--- src/rtl/seq_mult.sv ---
// seq_mult: iterative shift-add multiplier, one multiplier bit per clock.
// A start pulse in IDLE latches the operands, RUN performs WIDTH add
// iterations, and DONE presents the product with a single-cycle pulse.
//
// Handshake: a request is accepted on the rising edge where the FSM is in
// IDLE and start=1 (rst low). busy is high for exactly the WIDTH cycles of
// RUN. done is high for exactly one cycle, and p is valid in that cycle.
// p then holds its value until the next accepted request completes.
// start outside IDLE is ignored; requests are not queued.
//
// Build option: define SEQ_MULT_SIGNED_EN to honour signed_mode
// (two's-complement operands). Without it, every operation is unsigned
// and signed_mode is left unconnected internally.

module seq_mult #(
    parameter int WIDTH = 8
) (
    input  logic                 clk,
    input  logic                 rst,
    input  logic                 start,
    input  logic                 signed_mode,
    input  logic [WIDTH-1:0]     a,
    input  logic [WIDTH-1:0]     b,
    output logic                 busy,
    output logic                 done,
    output logic [2*WIDTH-1:0]   p,
    output logic [1:0]           dbg_state
);

    localparam int PW = 2 * WIDTH;
    localparam int CW = $clog2(WIDTH + 1);

    typedef enum logic [1:0] {
        IDLE = 2'd0,
        RUN  = 2'd1,
        DONE = 2'd2
    } state_t;

    state_t          state;
    state_t          state_nx;

    // Working registers for one operation.
    logic [PW-1:0]    mcand_q;   // extended multiplicand, shifted left each iteration
    logic [WIDTH-1:0] mplier_q;  // multiplier, shifted right so bit 0 is the current bit
    logic             sgn_q;     // operation runs in two's-complement mode
    logic [PW-1:0]    acc_q;     // running partial sum
    logic [CW-1:0]    cnt_q;     // iteration index, 0..WIDTH

    logic [PW-1:0]    ext_a;     // multiplicand extended to product width at accept
    logic             sgn_in;    // mode captured at accept
    logic [PW-1:0]    addend;
    logic [PW-1:0]    acc_nx;
    logic             last_iter;
    logic             accept;

`ifdef SEQ_MULT_SIGNED_EN
    // Signed operands are sign-extended so the shifted multiplicand keeps its
    // value modulo 2^PW; the MSB of the multiplier carries negative weight.
    assign ext_a  = signed_mode ? {{WIDTH{a[WIDTH-1]}}, a} : {{WIDTH{1'b0}}, a};
    assign sgn_in = signed_mode;
`else
    logic unused_signed_mode;
    assign unused_signed_mode = signed_mode;
    assign ext_a  = {{WIDTH{1'b0}}, a};
    assign sgn_in = 1'b0;
`endif

    assign accept    = (state == IDLE) && start;
    assign last_iter = (cnt_q == CW'(WIDTH - 1));
    assign dbg_state = state;

    // One shift-add step: add the current multiplicand when the multiplier
    // bit is set; the final signed iteration subtracts instead.
    always_comb begin
        addend = '0;
        acc_nx = acc_q;
        if (mplier_q[0]) begin
            addend = mcand_q;
        end
        if (sgn_q && last_iter) begin
            acc_nx = acc_q - addend;
        end else begin
            acc_nx = acc_q + addend;
        end
    end

    // State register.
    always_ff @(posedge clk) begin
        if (rst) begin
            state <= IDLE;
        end else begin
            state <= state_nx;
        end
    end

    // Next-state logic and Moore outputs.
    always_comb begin
        state_nx = state;
        busy     = 1'b0;
        done     = 1'b0;
        case (state)
            IDLE: begin
                if (start) begin
                    state_nx = RUN;
                end
            end
            RUN: begin
                busy = 1'b1;
                if (last_iter) begin
                    state_nx = DONE;
                end
            end
            DONE: begin
                done     = 1'b1;
                state_nx = IDLE;
            end
            default: begin
                state_nx = IDLE;
            end
        endcase
    end

    // Datapath: load on accept, iterate in RUN, publish p only at the end.
    always_ff @(posedge clk) begin
        if (rst) begin
            mcand_q  <= '0;
            mplier_q <= '0;
            sgn_q    <= 1'b0;
            acc_q    <= '0;
            cnt_q    <= '0;
            p        <= '0;
        end else if (accept) begin
            mcand_q  <= ext_a;
            mplier_q <= b;
            sgn_q    <= sgn_in;
            acc_q    <= '0;
            cnt_q    <= '0;
        end else if (state == RUN) begin
            mcand_q  <= {mcand_q[PW-2:0], 1'b0};
            mplier_q <= {1'b0, mplier_q[WIDTH-1:1]};
            acc_q    <= acc_nx;
            cnt_q    <= cnt_q + CW'(1);
            if (last_iter) begin
                p <= acc_nx;
            end
        end
    end

endmodule

--- config.mk ---
export PLATFORM = asap7
export DESIGN_NAME = seq_mult
export DESIGN_NICKNAME = d
export VERILOG_FILES = /design/src/rtl/seq_mult.sv
export SDC_FILE = /design/constraint.sdc
export NUM_CORES = 1
export LEC_CHECK = 0
export BUFFER_PORTS_ARGS = -buffer_cell BUFx2_ASAP7_75t_R
export CAP_MARGIN = 20
export CORE_UTILIZATION = 61
export CORNER = WC
export CTS_BUF_LIST = BUFx4_ASAP7_75t_R BUFx8_ASAP7_75t_R
export DETAILED_ROUTE_END_ITERATION = 10
export PLACE_DENSITY_LB_ADDON = 0.2
export SETUP_SLACK_MARGIN = 50.0
export SYNTH_ARGS = -nofsm -noshare
export SYNTH_HDL_FRONTEND = slang
export SYNTH_SLANG_ARGS = --single-unit
export TNS_END_PERCENT = 1
--- constraint.sdc ---
# times in ps, capacitances in fF
create_clock -name clk -period 740 [get_ports clk]
set_input_delay 74 -clock clk [delete_from_list [all_inputs] [get_ports clk]]
set_output_delay 74 -clock clk [all_outputs]
set_load 2 [all_outputs]
Word-level counts from Yosys, hierarchy flattened

Index checks and enable logic that the tools add are counted.

Register bits: 62
Input port bits: 20
Word-level logic and storage cells: 31
Output and inout port bits: 20

Bitwise gates (word level): 1
Mux-type cells: 10
Eq/ne operators: 5
Reductions and logical operators: 6
$add $sub $neg: 2

Operator list:

| cell                                                            | number |
|---|---|
| 8-bit two-way mux                                               | 4 |
| 16-bit adder                                                    | 1 |
| 16-bit two-way mux                                              | 1 |
| 4-bit by 1-bit adder with 4-bit output, second input constant   | 1 |
| 4-bit by 3-bit == test with 1-bit output, second input constant | 1 |
| 2-bit two-way mux                                               | 2 |
| 2-bit != test, second input constant                            | 2 |
| 2-bit case mux with 2 select lines                              | 1 |
| 3-bit AND reduction                                             | 1 |
| 2-bit by 1-bit == test with 1-bit output, second input constant | 1 |
| 2-bit == test, second input constant                            | 1 |
| 2-bit zero test                                                 | 1 |
| 1-bit two-way mux                                               | 2 |
| 2-bit AND reduction                                             | 1 |
| 2-bit nonzero test                                              | 1 |
| 2-bit OR reduction                                              | 1 |
| 1-bit logical AND                                               | 1 |
| 1-bit NOT                                                       | 1 |

Depth between registers and ports, before layout

Gate-level depths: netlist of run 1.

Depth in word-level cells: 4
Depth in mapped cells: 13
Gate-level depth less buffers: 9

Worst setup path before layout of run 1

OpenSTA, ideal clock, no wires.

Path kind: reg2reg
Start point: register mplier_q[0]
End point: register acc_q[14]
Path slack: 115.1 ps
Arrival time: 616.6 ps
Buffers on the path: 4
Stages on the path, launching flop included: 14
Setup time: 8.2 ps
Required time: 731.8 ps
Clock period less this slack: 624.9 ps
Path through: DFFHQNx1 > BUFx3 > BUFx3 > BUFx3 > OR2x2 > FAx1 > INVx1 > OR3x1 > AND3x1 > OA21x2 > OA31x2 > XNOR2x1 > OA211x2 > BUFx3

Cells in the longest elaborated chain, start to end: 2

Ends and longest elaborated chain:

| what                   | RTL line | RTL |
|---|---|---|
| from (decl)            | 44       | `logic [WIDTH-1:0] mplier_q;` |
| from (signal assigned) | 140      | `mplier_q <= {1'b0, mplier_q[WIDTH-1:1]};` |
| 16-bit two-way mux     | 77       | `if (mplier_q[0]) begin` |
| 16-bit adder           | 83       | `acc_nx = acc_q + addend;` |
| to (signal assigned)   | 141      | `acc_q <= acc_nx;` |
| to (decl)              | 46       | `logic [PW-1:0] acc_q;` |

No other way between the ends.
A chain may end at the register's enable or synchronous reset.

Worst setup path after layout of run 1

Start point: register mplier_q[0]
End point: register acc_q[12]

Same word-level chain as after synthesis.

==> results.json, run 1 <==
{
  "drive_gt1_share_pct": 38.4,
  "floorplan.initialDensity_pct": 63.2,
  "fin_crit_sh_pct": 78.8,
  "die_w_um": 12.3,
  "core.rowCount": 37,
  "final_util_pct": 64.8,
  "wl_m2_um": 461,
  "core-area_um2": 102,
  "final_cells": 598,
  "cts_sinks": 62,
  "worstPathRequired_ps": 828,
  "synthFlopType": "DFFHQNx1",
  "hold-path-endpoint": "mcand_q[0]$_SDFFE_PP0P_",
  "fin_worst_skew_ps": 5.66,
  "hold_viol": 0,
  "drcViolationCount": 0,
  "reg2reg_depth": 9,
  "post-cts-setup-buffers": 0,
  "final-seq-area_um2": 18.1,
  "antenna_left": 0,
  "whs_ps": 20.4,
  "ys_types": 40,
  "maxCapViolCount": 0,
  "postCtsHoldBufs": 0,
  "vdd_ir_drop_max_uv": 1250,
  "wl_m4_um": 118,
  "status": "completed",
  "clkLatencyLatePin_ps": 90,
  "wirelength_um": 1170,
  "grt_max_degree": 29,
  "synthTopCellsByCount": "DFFHQNx1, INVx1, BUFx2",
  "h-tree-depth": 3,
  "leakagePower_nw": 864,
  "worstHoldPathCells": 3,
  "multiInputGateArea_um2": 38.5,
  "worst_slew_pin_slew_ps": 280,
  "numCtsBuffers": 9,
  "syn_area_um2": 64.4,
  "dp_cells": 583,
  "worst_setup_path_end_kind": "register",
  "yosys-top-cells-area": "DFFHQNx1, XNOR2x2, BUFx2",
  "cts.path.max_buffers": 2,
  "yosysMostFrequentCell": "DFFHQNx1",
  "cts_resized": 0,
  "drv_slew": 0,
  "cp.arrival_ps": 671,
  "fmax_ghz": 1.71,
  "setup_violations": 0,
  "vias": 4421,
  "num_antenna_cells": 0,
  "dr.pass1.iters": 4,
  "grt_overflow": 0,
  "io_buffer_count": 38,
  "worst_slack_ps": 157,
  "dp_hpwl_um": 838,
  "synth-seq-cells": 62,
  "gp_congestion": 0.585,
  "critPathLaunchType": "register",
  "period_needed_ps": 583,
  "via_per_inst": 7.39,
  "yosysTopAreaCellShare_pct": 28.1,
  "min-delay-start": "a[0]",
  "yosysSeqAreaShare_pct": 28.1,
  "r2r_setup_slack_ps": 157,
  "rsz0062_at_grt": "false",
  "pin_count": 40,
  "synth_area_per_cell_um2": 0.122,
  "drt_iter0_drc": 130,
  "syn_inst": 529,
  "hp-class": "input pin to register",
  "r2r-end": "acc_q[12]$_SDFFE_PP0P_",
  "cts_tree": "done",
  "critPathKind": "register to register",
  "syn2layout_area_growth_pct": 2.56,
  "synth_top_area_cell": "DFFHQNx1",
  "fillers": 582,
  "wl_per_cell_um": 1.96,
  "cts_root_buf": "BUFx4",
  "clk_pin_slew_ps": 30,
  "max_slew_margin_pct": 12.6,
  "pre_cts_ws_ps": 165,
  "setup_tns_ps": 0,
  "async_flop_share_pct": 0,
  "m3_wirelength_um": 562,
  "grt_usage_pct": 9.58,
  "grt_pass1_wl_um": 1890,
  "path_max_fanout": 7,
  "final_nets": 541,
  "powerDensity_nw_per_um2": 2440,
  "reg2reg_from": "mplier_q[0]$_SDFFE_PP0P_",
  "yosys_warnings": 1,
  "die_h_um": 12.3,
  "first_global_vias": 4075,
  "dieArea_um2": 151,
  "synth.net_count": 550
}
## state kept, by name, summed over array words and instances (netlist names)
signal     flops
dbg_state      2
mplier_q       8
acc_q         16
p             16
cnt_q          4
mcand_q       16
## power breakdown
part / switching [mW] / leakage, nW / internal, mW / total (mW)
combinational: 0.0125 / 682 / 0.0118 / 0.0250
sequential: 0.00524 / 162 / 0.0819 / 0.0873
clock: 0.0282 / 20.7 / 0.0206 / 0.0488
total: 0.0460 / 864 / 0.114 / 0.161
## worst max path at each step
stage          slack (ps)                     end                     start
6_report              157  acc_q[12]$_SDFFE_PP0P_  mplier_q[0]$_SDFFE_PP0P_
5_1_grt               139  acc_q[12]$_SDFFE_PP0P_  mplier_q[0]$_SDFFE_PP0P_
4_1_cts               161  acc_q[12]$_SDFFE_PP0P_  mplier_q[0]$_SDFFE_PP0P_
3_5_place_dp          165  acc_q[12]$_SDFFE_PP0P_  mplier_q[0]$_SDFFE_PP0P_
3_3_place_gp          171  acc_q[12]$_SDFFE_PP0P_  mplier_q[0]$_SDFFE_PP0P_
2_1_floorplan         115  acc_q[14]$_SDFFE_PP0P_  mplier_q[0]$_SDFFE_PP0P_
## routing by layer
layer | track usage, % | part of all wire, %
M4 | 2.87 | 10
M5 | 2.23 | 2.3
M2 | 22.8 | 39
M6 | 0 | 0
M3 | 18.8 | 48
M7 | 0 | 0
## metrics by stage
step	instance area, um^2	power [mW]
floorplan	64.4	0.114
global route	66.1	0.166
global placement	64.7	0.115
CTS	66.1	0.161
detailed placement	64.7	0.115
finish	66.1	0.161
## cells by family (layout without fill, tap and decap cells)
logic type	after synthesis	after routing	share of synthesized area [%]
flops	62	62	28.1
fa+ha+maj	3	3	0.724
xor+xnor	38	38	9.57
compound gates	152	152	28.9
simple gates	148	148	20.5
buf+inv	126	121	12.2
## layout by cell type (no fill, tap or decap), types with 2 or more instances in the layout
master	Yosys	final
DFFHQNx1	62	61
INVx1	59	59
BUFx2	48	44
NOR2x1	38	38
AO21x1	30	30
OR3x1	29	29
OA21x2	26	26
XNOR2x2	24	24
OA211x2	24	24
AO32x1	20	20
OR2x2	19	19
AND2x2	17	17
AND3x1	17	17
NAND2x1	15	15
OAI21x1	15	15
BUFx4	0	10
OR4x1	9	9
XOR2x2	9	9
AOI21x1	8	8
INVx2	2	6
XNOR2x1	5	5
AO211x2	5	5
AO31x2	5	5
OA31x2	4	4
AOI211x1	4	4
AO22x1	2	2
MAJx2	2	2
AOI221x1	2	2
AND4x1	2	2
AO221x1	2	2
## critical path, stage by stage, from the launching register on
cell      delay (ps)
DFFHQNx2         118
OR3x1             71
FAx1              59
INVx1             42
OR3x1             60
AO32x1            57
AO31x2            34
AO21x1            47
AND5x1            47
OR3x1             44
## final cells by class
cell class	instances	area share [%]
clock buffer	10	1.54
timing repair buffer	45	4.99
clock inverter	5	0.485
multi-input combinational	341	58.3
tap	74	3.27
sequential	62	27.4
inverter	61	4.08
Note: power is estimated with default switching activity, not from simulation.
==> run 2: changes to the inputs <==
Settings changed: CORE_UTILIZATION 61 to 56.
Clock period 740 ps to 470 ps, I/O delays scaled along.
==> run 2 against run 1 <==
Net effect: the run now ends with negative setup slack unresolved; critical endpoint is now acc_q[11]$_SDFFE_PP0P_; first-iteration DRC count grew 13%; combinational power grew 92%; cell count grew 11%; critical path type unchanged.
==> results.json, run 2 (synthesized netlist as in run 1, its figures left out) <==
{
  "core-area_um2": 113,
  "final-seq-area_um2": 18.1,
  "r2r-end": "acc_q[11]$_SDFFE_PP0P_",
  "numCtsBuffers": 9,
  "grt_max_degree": 34,
  "violations": "negative setup slack",
  "vias": 4658,
  "clkLatencyLatePin_ps": 92,
  "hp-class": "input pin to register",
  "slowest_delay_ps": 103,
  "cts_tree": "done",
  "wl_m2_um": 486,
  "hold_viol": 0,
  "h-tree-depth": 3,
  "final_nets": 602,
  "fin_area_um2": 71.4,
  "critPathLaunchType": "register",
  "cts.path.max_buffers": 2,
  "critPathKind": "register to register",
  "cts_root_buf": "BUFx4",
  "r2r_setup_slack_ps": -59,
  "wl_m4_um": 87,
  "maxCapViolCount": 0,
  "final_common_cell": "BUFx2",
  "fin_crit_sh_pct": 112,
  "syn2layout_area_growth_pct": 10.8,
  "leakagePower_nw": 984,
  "multiInputGateArea_um2": 38.6,
  "antenna_left": 0,
  "cp.arrival_ps": 597,
  "crit_end": "acc_q[11]$_SDFFE_PP0P_",
  "worst_slew_pin_slew_ps": 111,
  "dieArea_um2": 162,
  "post-cts-setup-buffers": 0,
  "grt_usage_pct": 9.57,
  "core.rowCount": 39,
  "max_slew_margin_pct": 65.4,
  "status": "complete, but fails checks",
  "powerDensity_nw_per_um2": 3670,
  "drcViolationCount": 0,
  "pre_cts_ws_ps": -69.2,
  "rsz0062_at_grt": "true",
  "dpl_cell_area_um2": 69.3,
  "drive_gt1_share_pct": 45.8,
  "reg2reg_depth": 8,
  "slowest_stage": "DFFHQNx2",
  "m3_wirelength_um": 651,
  "whs_ps": 16.4,
  "clk_pin_slew_ps": 33,
  "floorplan.initialDensity_pct": 57.2,
  "worstPathRequired_ps": 539,
  "dr.pass1.iters": 4,
  "grt_overflow": 0,
  "setup.worst_path.start": "mplier_q[0]$_SDFFE_PP0P_",
  "first_global_vias": 4349,
  "worst_setup_path_end_kind": "register",
  "path_max_fanout": 33,
  "fmax_ghz": 1.89,
  "fillers": 621,
  "dp_hpwl_um": 969,
  "drt_iter0_drc": 147,
  "wl_per_cell_um": 1.91,
  "via_per_inst": 7.03,
  "io_buffer_count": 38,
  "wirelength_um": 1260,
  "die_h_um": 12.7,
  "setup_violations": 25,
  "vdd_ir_drop_max_uv": 2150,
  "reg_top3": "acc_q: 16 flops, mcand_q: 16 flops, p: 16 flops",
  "gp_congestion": 0.575,
  "fin_worst_skew_ps": 6.83,
  "pin_count": 40,
  "critical_path.cell_chain": "BUFx5, NOR2x1, XNOR2x2, AO32x1, OA211x2, AO21x1, XOR2x2, OAI21x1",
  "reg2reg_from": "mplier_q[0]$_SDFFE_PP0P_",
  "finalPower_uw": 262,
  "grt_pass1_wl_um": 2010,
  "die_w_um": 12.7,
  "period_needed_ps": 529,
  "num_antenna_cells": 0,
  "mostFrequentLayoutCells": "BUFx2, DFFHQNx1, INVx1, NOR2x1, AO21x1",
  "drv_slew": 0,
  "cts_sinks": 62,
  "worst_slack_ps": -58.5
}
[run 2: what timing repair did]
item,in CTS,in global routing
hold buffers,3,0
endpoints found under the setup margin,30,39
resized for setup,8,11
pin swaps,3,3
endpoints found under the hold margin,2,0
[run 2: metal layers]
metal	share of wire [%]	GRT usage (%)
M4	6.9	3.08
M3	52	20.0
M7	0	0
M5	3.0	2.65
M6	0	0
M2	38	20.8
[run 2: worst min-delay path by stage]
stage	from	end	slack [ps]	cells past startpoint
after floorplan	b[7]	mplier_q[7]$_SDFFE_PP0P_	62	2
after global placement	b[7]	mplier_q[7]$_SDFFE_PP0P_	90	3
after detailed placement	a[0]	mcand_q[0]$_SDFFE_PP0P_	92	3
after CTS	a[1]	mcand_q[1]$_SDFFE_PP0P_	14	3
after global routing	a[6]	mcand_q[6]$_SDFFE_PP0P_	8	3
final	a[1]	mcand_q[1]$_SDFFE_PP0P_	16	3
[run 2: power by group]
part,switching (mW),leakage (nW),internal [mW]
Clock,0.0441,22.0,0.0348
Combinational,0.0238,801,0.0234
Sequential,0.00583,162,0.129
[run 2: layout make-up]
type,count,area share (%)
Multi-Input combinational cell,341,54.1
Clock buffer,10,1.53
Tap cell,78,3.19
Sequential cell,62,25.3
Inverter,61,3.84
Clock inverter,5,0.429
Timing Repair Buffer,106,11.5
[run 2: critical path: cells and delay by family (launching register included)]
kind	cells	cell delay [ps]
buffers and inverters	1	71
AOI/OAI and AO/OA	4	182
DFF	1	103
xor gates and xnor gates	2	108
and+or+nand+nor	1	28
[run 2: stage by stage]
stage	TNS (ps)	utilization, %	instances
after detailed placement	-875	61.5	645
after global placement	-725	61.5	645
final	-1040	63.4	663
after global routing	-1258	63.4	663
after CTS	-888	63.1	663
after floorplan	-1230	-	529
==> run 3: changes to the inputs <==
Settings changed: ABC_AREA set to 1, CORE_MARGIN set to 1.2, PLACE_DENSITY_LB_ADDON 0.2 to 0.12.
==> run 3 against run 2 <==
Net effect: the run still ends with negative setup slack unresolved; fmax up 8.9%; utilization up 3.7 points; global-route usage down 0.94 points; worst hold slack worse by 13 ps; critical path depth up 3; count of clock-buffer cells in the layout up 2; area after synthesis down 7.0%; critical endpoint is now p[13]$_SDFFE_PP0P_; largest cell class unchanged; largest power group unchanged.
==> results.json, run 3 <==
{
  "status": "complete, but fails checks",
  "violations": "negative setup slack",
  "clkLatencyLatePin_ps": 91,
  "numCtsBuffers": 9,
  "fin_area_um2": 68.8,
  "path_max_fanout": 25,
  "antenna_left": 0,
  "synthTopCellsByCount": "INVx1, DFFHQNx1, AOI21x1",
  "gp_congestion": 0.555,
  "first_global_vias": 4000,
  "floorplan.initialDensity_pct": 58.4,
  "worst_setup_path_end_kind": "register",
  "drive_gt1_share_pct": 33.0,
  "yosysTopAreaCellShare_pct": 30.2,
  "slowest_delay_ps": 119,
  "clk_pin_slew_ps": 29,
  "setup_violations": 16,
  "rsz0062_at_grt": "true",
  "yosys-top-cells-area": "DFFHQNx1, AOI21x1, AO21x1",
  "async_flop_share_pct": 0,
  "worstPathRequired_ps": 537,
  "reg2reg_from": "mplier_q[0]$_SDFFE_PP0P_",
  "grt_usage_pct": 8.62,
  "final_cells": 647,
  "core.rowCount": 37,
  "yosysSeqAreaShare_pct": 30.2,
  "slowest_stage": "DFFHQNx2",
  "wl_m2_um": 425,
  "grt_max_degree": 26,
  "period_needed_ps": 485,
  "drv_slew": 0,
  "via_per_inst": 6.46,
  "setup_tns_ps": -112,
  "setup.worst_path.start": "mplier_q[0]$_SDFFE_PP0P_",
  "yosys_warnings": 1,
  "fmax_ghz": 2.06,
  "die_h_um": 12.7,
  "pre_cts_ws_ps": -18.0,
  "vias": 4182,
  "synth-seq-cells": 62,
  "wl_per_cell_um": 1.71,
  "dieArea_um2": 162,
  "dr.pass1.iters": 4,
  "vdd_ir_drop_max_uv": 2580,
  "drcViolationCount": 0,
  "num_antenna_cells": 0,
  "syn_area_um2": 59.9,
  "cts_tree": "done",
  "syn2layout_area_growth_pct": 14.8,
  "ys_types": 32,
  "worst_slew_pin_slew_ps": 184,
  "wl_m4_um": 67,
  "critPathKind": "register to register",
  "max_slew_margin_pct": 42.4,
  "maxCapViolCount": 0,
  "critical_path.cell_chain": "BUFx12f, NOR2x1, NAND2x2, NAND2x2, NOR2x1, NAND2x1, NOR2x1, NAND2x1, NAND2x1, XOR2x2, AOI21x1",
  "h-tree-depth": 3,
  "dpl_cell_area_um2": 66.6,
  "worst_slack_ps": -15.3,
  "cp.arrival_ps": 552,
  "fin_crit_sh_pct": 103,
  "core-area_um2": 102,
  "leakagePower_nw": 885,
  "dp_hpwl_um": 871,
  "critPathLaunchType": "register",
  "hp-class": "input pin to register",
  "pin_count": 40,
  "powerDensity_nw_per_um2": 4090,
  "yosysMostFrequentCell": "INVx1",
  "post-cts-setup-buffers": 0,
  "drt_iter0_drc": 26,
  "final_common_cell": "INVx1",
  "synth_top_area_cell": "DFFHQNx1",
  "synth_area_per_cell_um2": 0.122,
  "wirelength_um": 1110,
  "m3_wirelength_um": 584,
  "final_nets": 589,
  "cts_root_buf": "BUFx4",
  "synth.net_count": 511,
  "die_w_um": 12.7,
  "synthFlopType": "DFFHQNx1",
  "whs_ps": 3.14,
  "io_buffer_count": 38,
  "hold_viol": 0,
  "syn_inst": 490,
  "grt_pass1_wl_um": 1830,
  "cts_sinks": 62,
  "reg_top3": "acc_q: 16 flops, mcand_q: 16 flops, p: 16 flops",
  "mostFrequentLayoutCells": "INVx1, BUFx2, DFFHQNx1, AOI21x1, AO21x1",
  "min-delay-start": "rst",
  "cts.path.max_buffers": 2,
  "grt_overflow": 0,
  "fin_worst_skew_ps": 6.17,
  "dp_cells": 628
}
## run 3: through the flow
| step | total power [mW] | util (%) |
|---|---|---|
| 2_1_floorplan | 0.188 | - |
| 3_3_place_gp | 0.197 | 65.0 |
| 3_5_place_dp | 0.198 | 65.0 |
| 4_1_cts | 0.283 | 67.1 |
| 5_1_grt | 0.290 | 67.1 |
| 6_report | 0.282 | 67.1 |
## run 3: timing repair
action	CTS	global route
gates resized for setup	8	1
pin swaps	4	0
endpoints found under the hold margin	3	0
setup endpoints to repair	25	25
hold buffers	3	0
## run 3: critical path, delay by kind of cell (launching register included)
kind | cells | cell delay (ps)
buf+inv | 1 | 50
flops | 1 | 119
compound gates | 1 | 19
xor+xnor | 1 | 45
simple gates | 8 | 216
## run 3: worst paths after layout
| kind | cells past startpoint | slack [ps] | end |
|---|---|---|---|
| worst max-delay path | 11 | -15 | p[13]$_SDFFE_PP0P_ |
| worst min-delay path | 3 | 3 | mcand_q[2]$_SDFFE_PP0P_ |
| worst max register to register | 11 | -15 | p[13]$_SDFFE_PP0P_ |
| worst min register to register | 2 | 96 | mplier_q[3]$_SDFFE_PP0P_ |
## run 3: power by group
part / internal, mW / total [mW] / switching (mW)
clock network: 0.0429 / 0.0870 / 0.0441
logic: 0.0240 / 0.0577 / 0.0330
registers: 0.131 / 0.137 / 0.00621
## run 3: logic make-up (layout without fill, tap and decap cells)
kind of cell	Yosys count	in the layout	share of synthesized area, %
AO/OA/AOI/OAI	172	172	31.1
AND/OR/NAND/NOR	127	127	23.1
buffers and inverters	108	191	9.86
flip-flops	62	62	30.2
XOR/XNOR	20	20	5.36
adder cells (fa/ha/maj)	1	1	0.341
## run 3: layout make-up
type,instances,area (um^2)
repair buffers,88,7.00
clock inverters,4,0.248
multi-input cells,320,36.0
well taps,74,2.16
clock buffers,12,1.37
flip-flops and latches,62,18.1
fillers,570,33.7
inverters,87,3.88
## run 3: routing by layer
metal / GRT usage (%) / vias to the layer above / share of wire (%)
M1: - / 1729 / -
M2: 18.6 / 2260 / 38
M3: 18.3 / 163 / 53
M4: 2.63 / 30 / 6.1
M5: 2.18 / 0 / 2.4
M6: 0 / 0 / 0
M7: 0 / - / 0
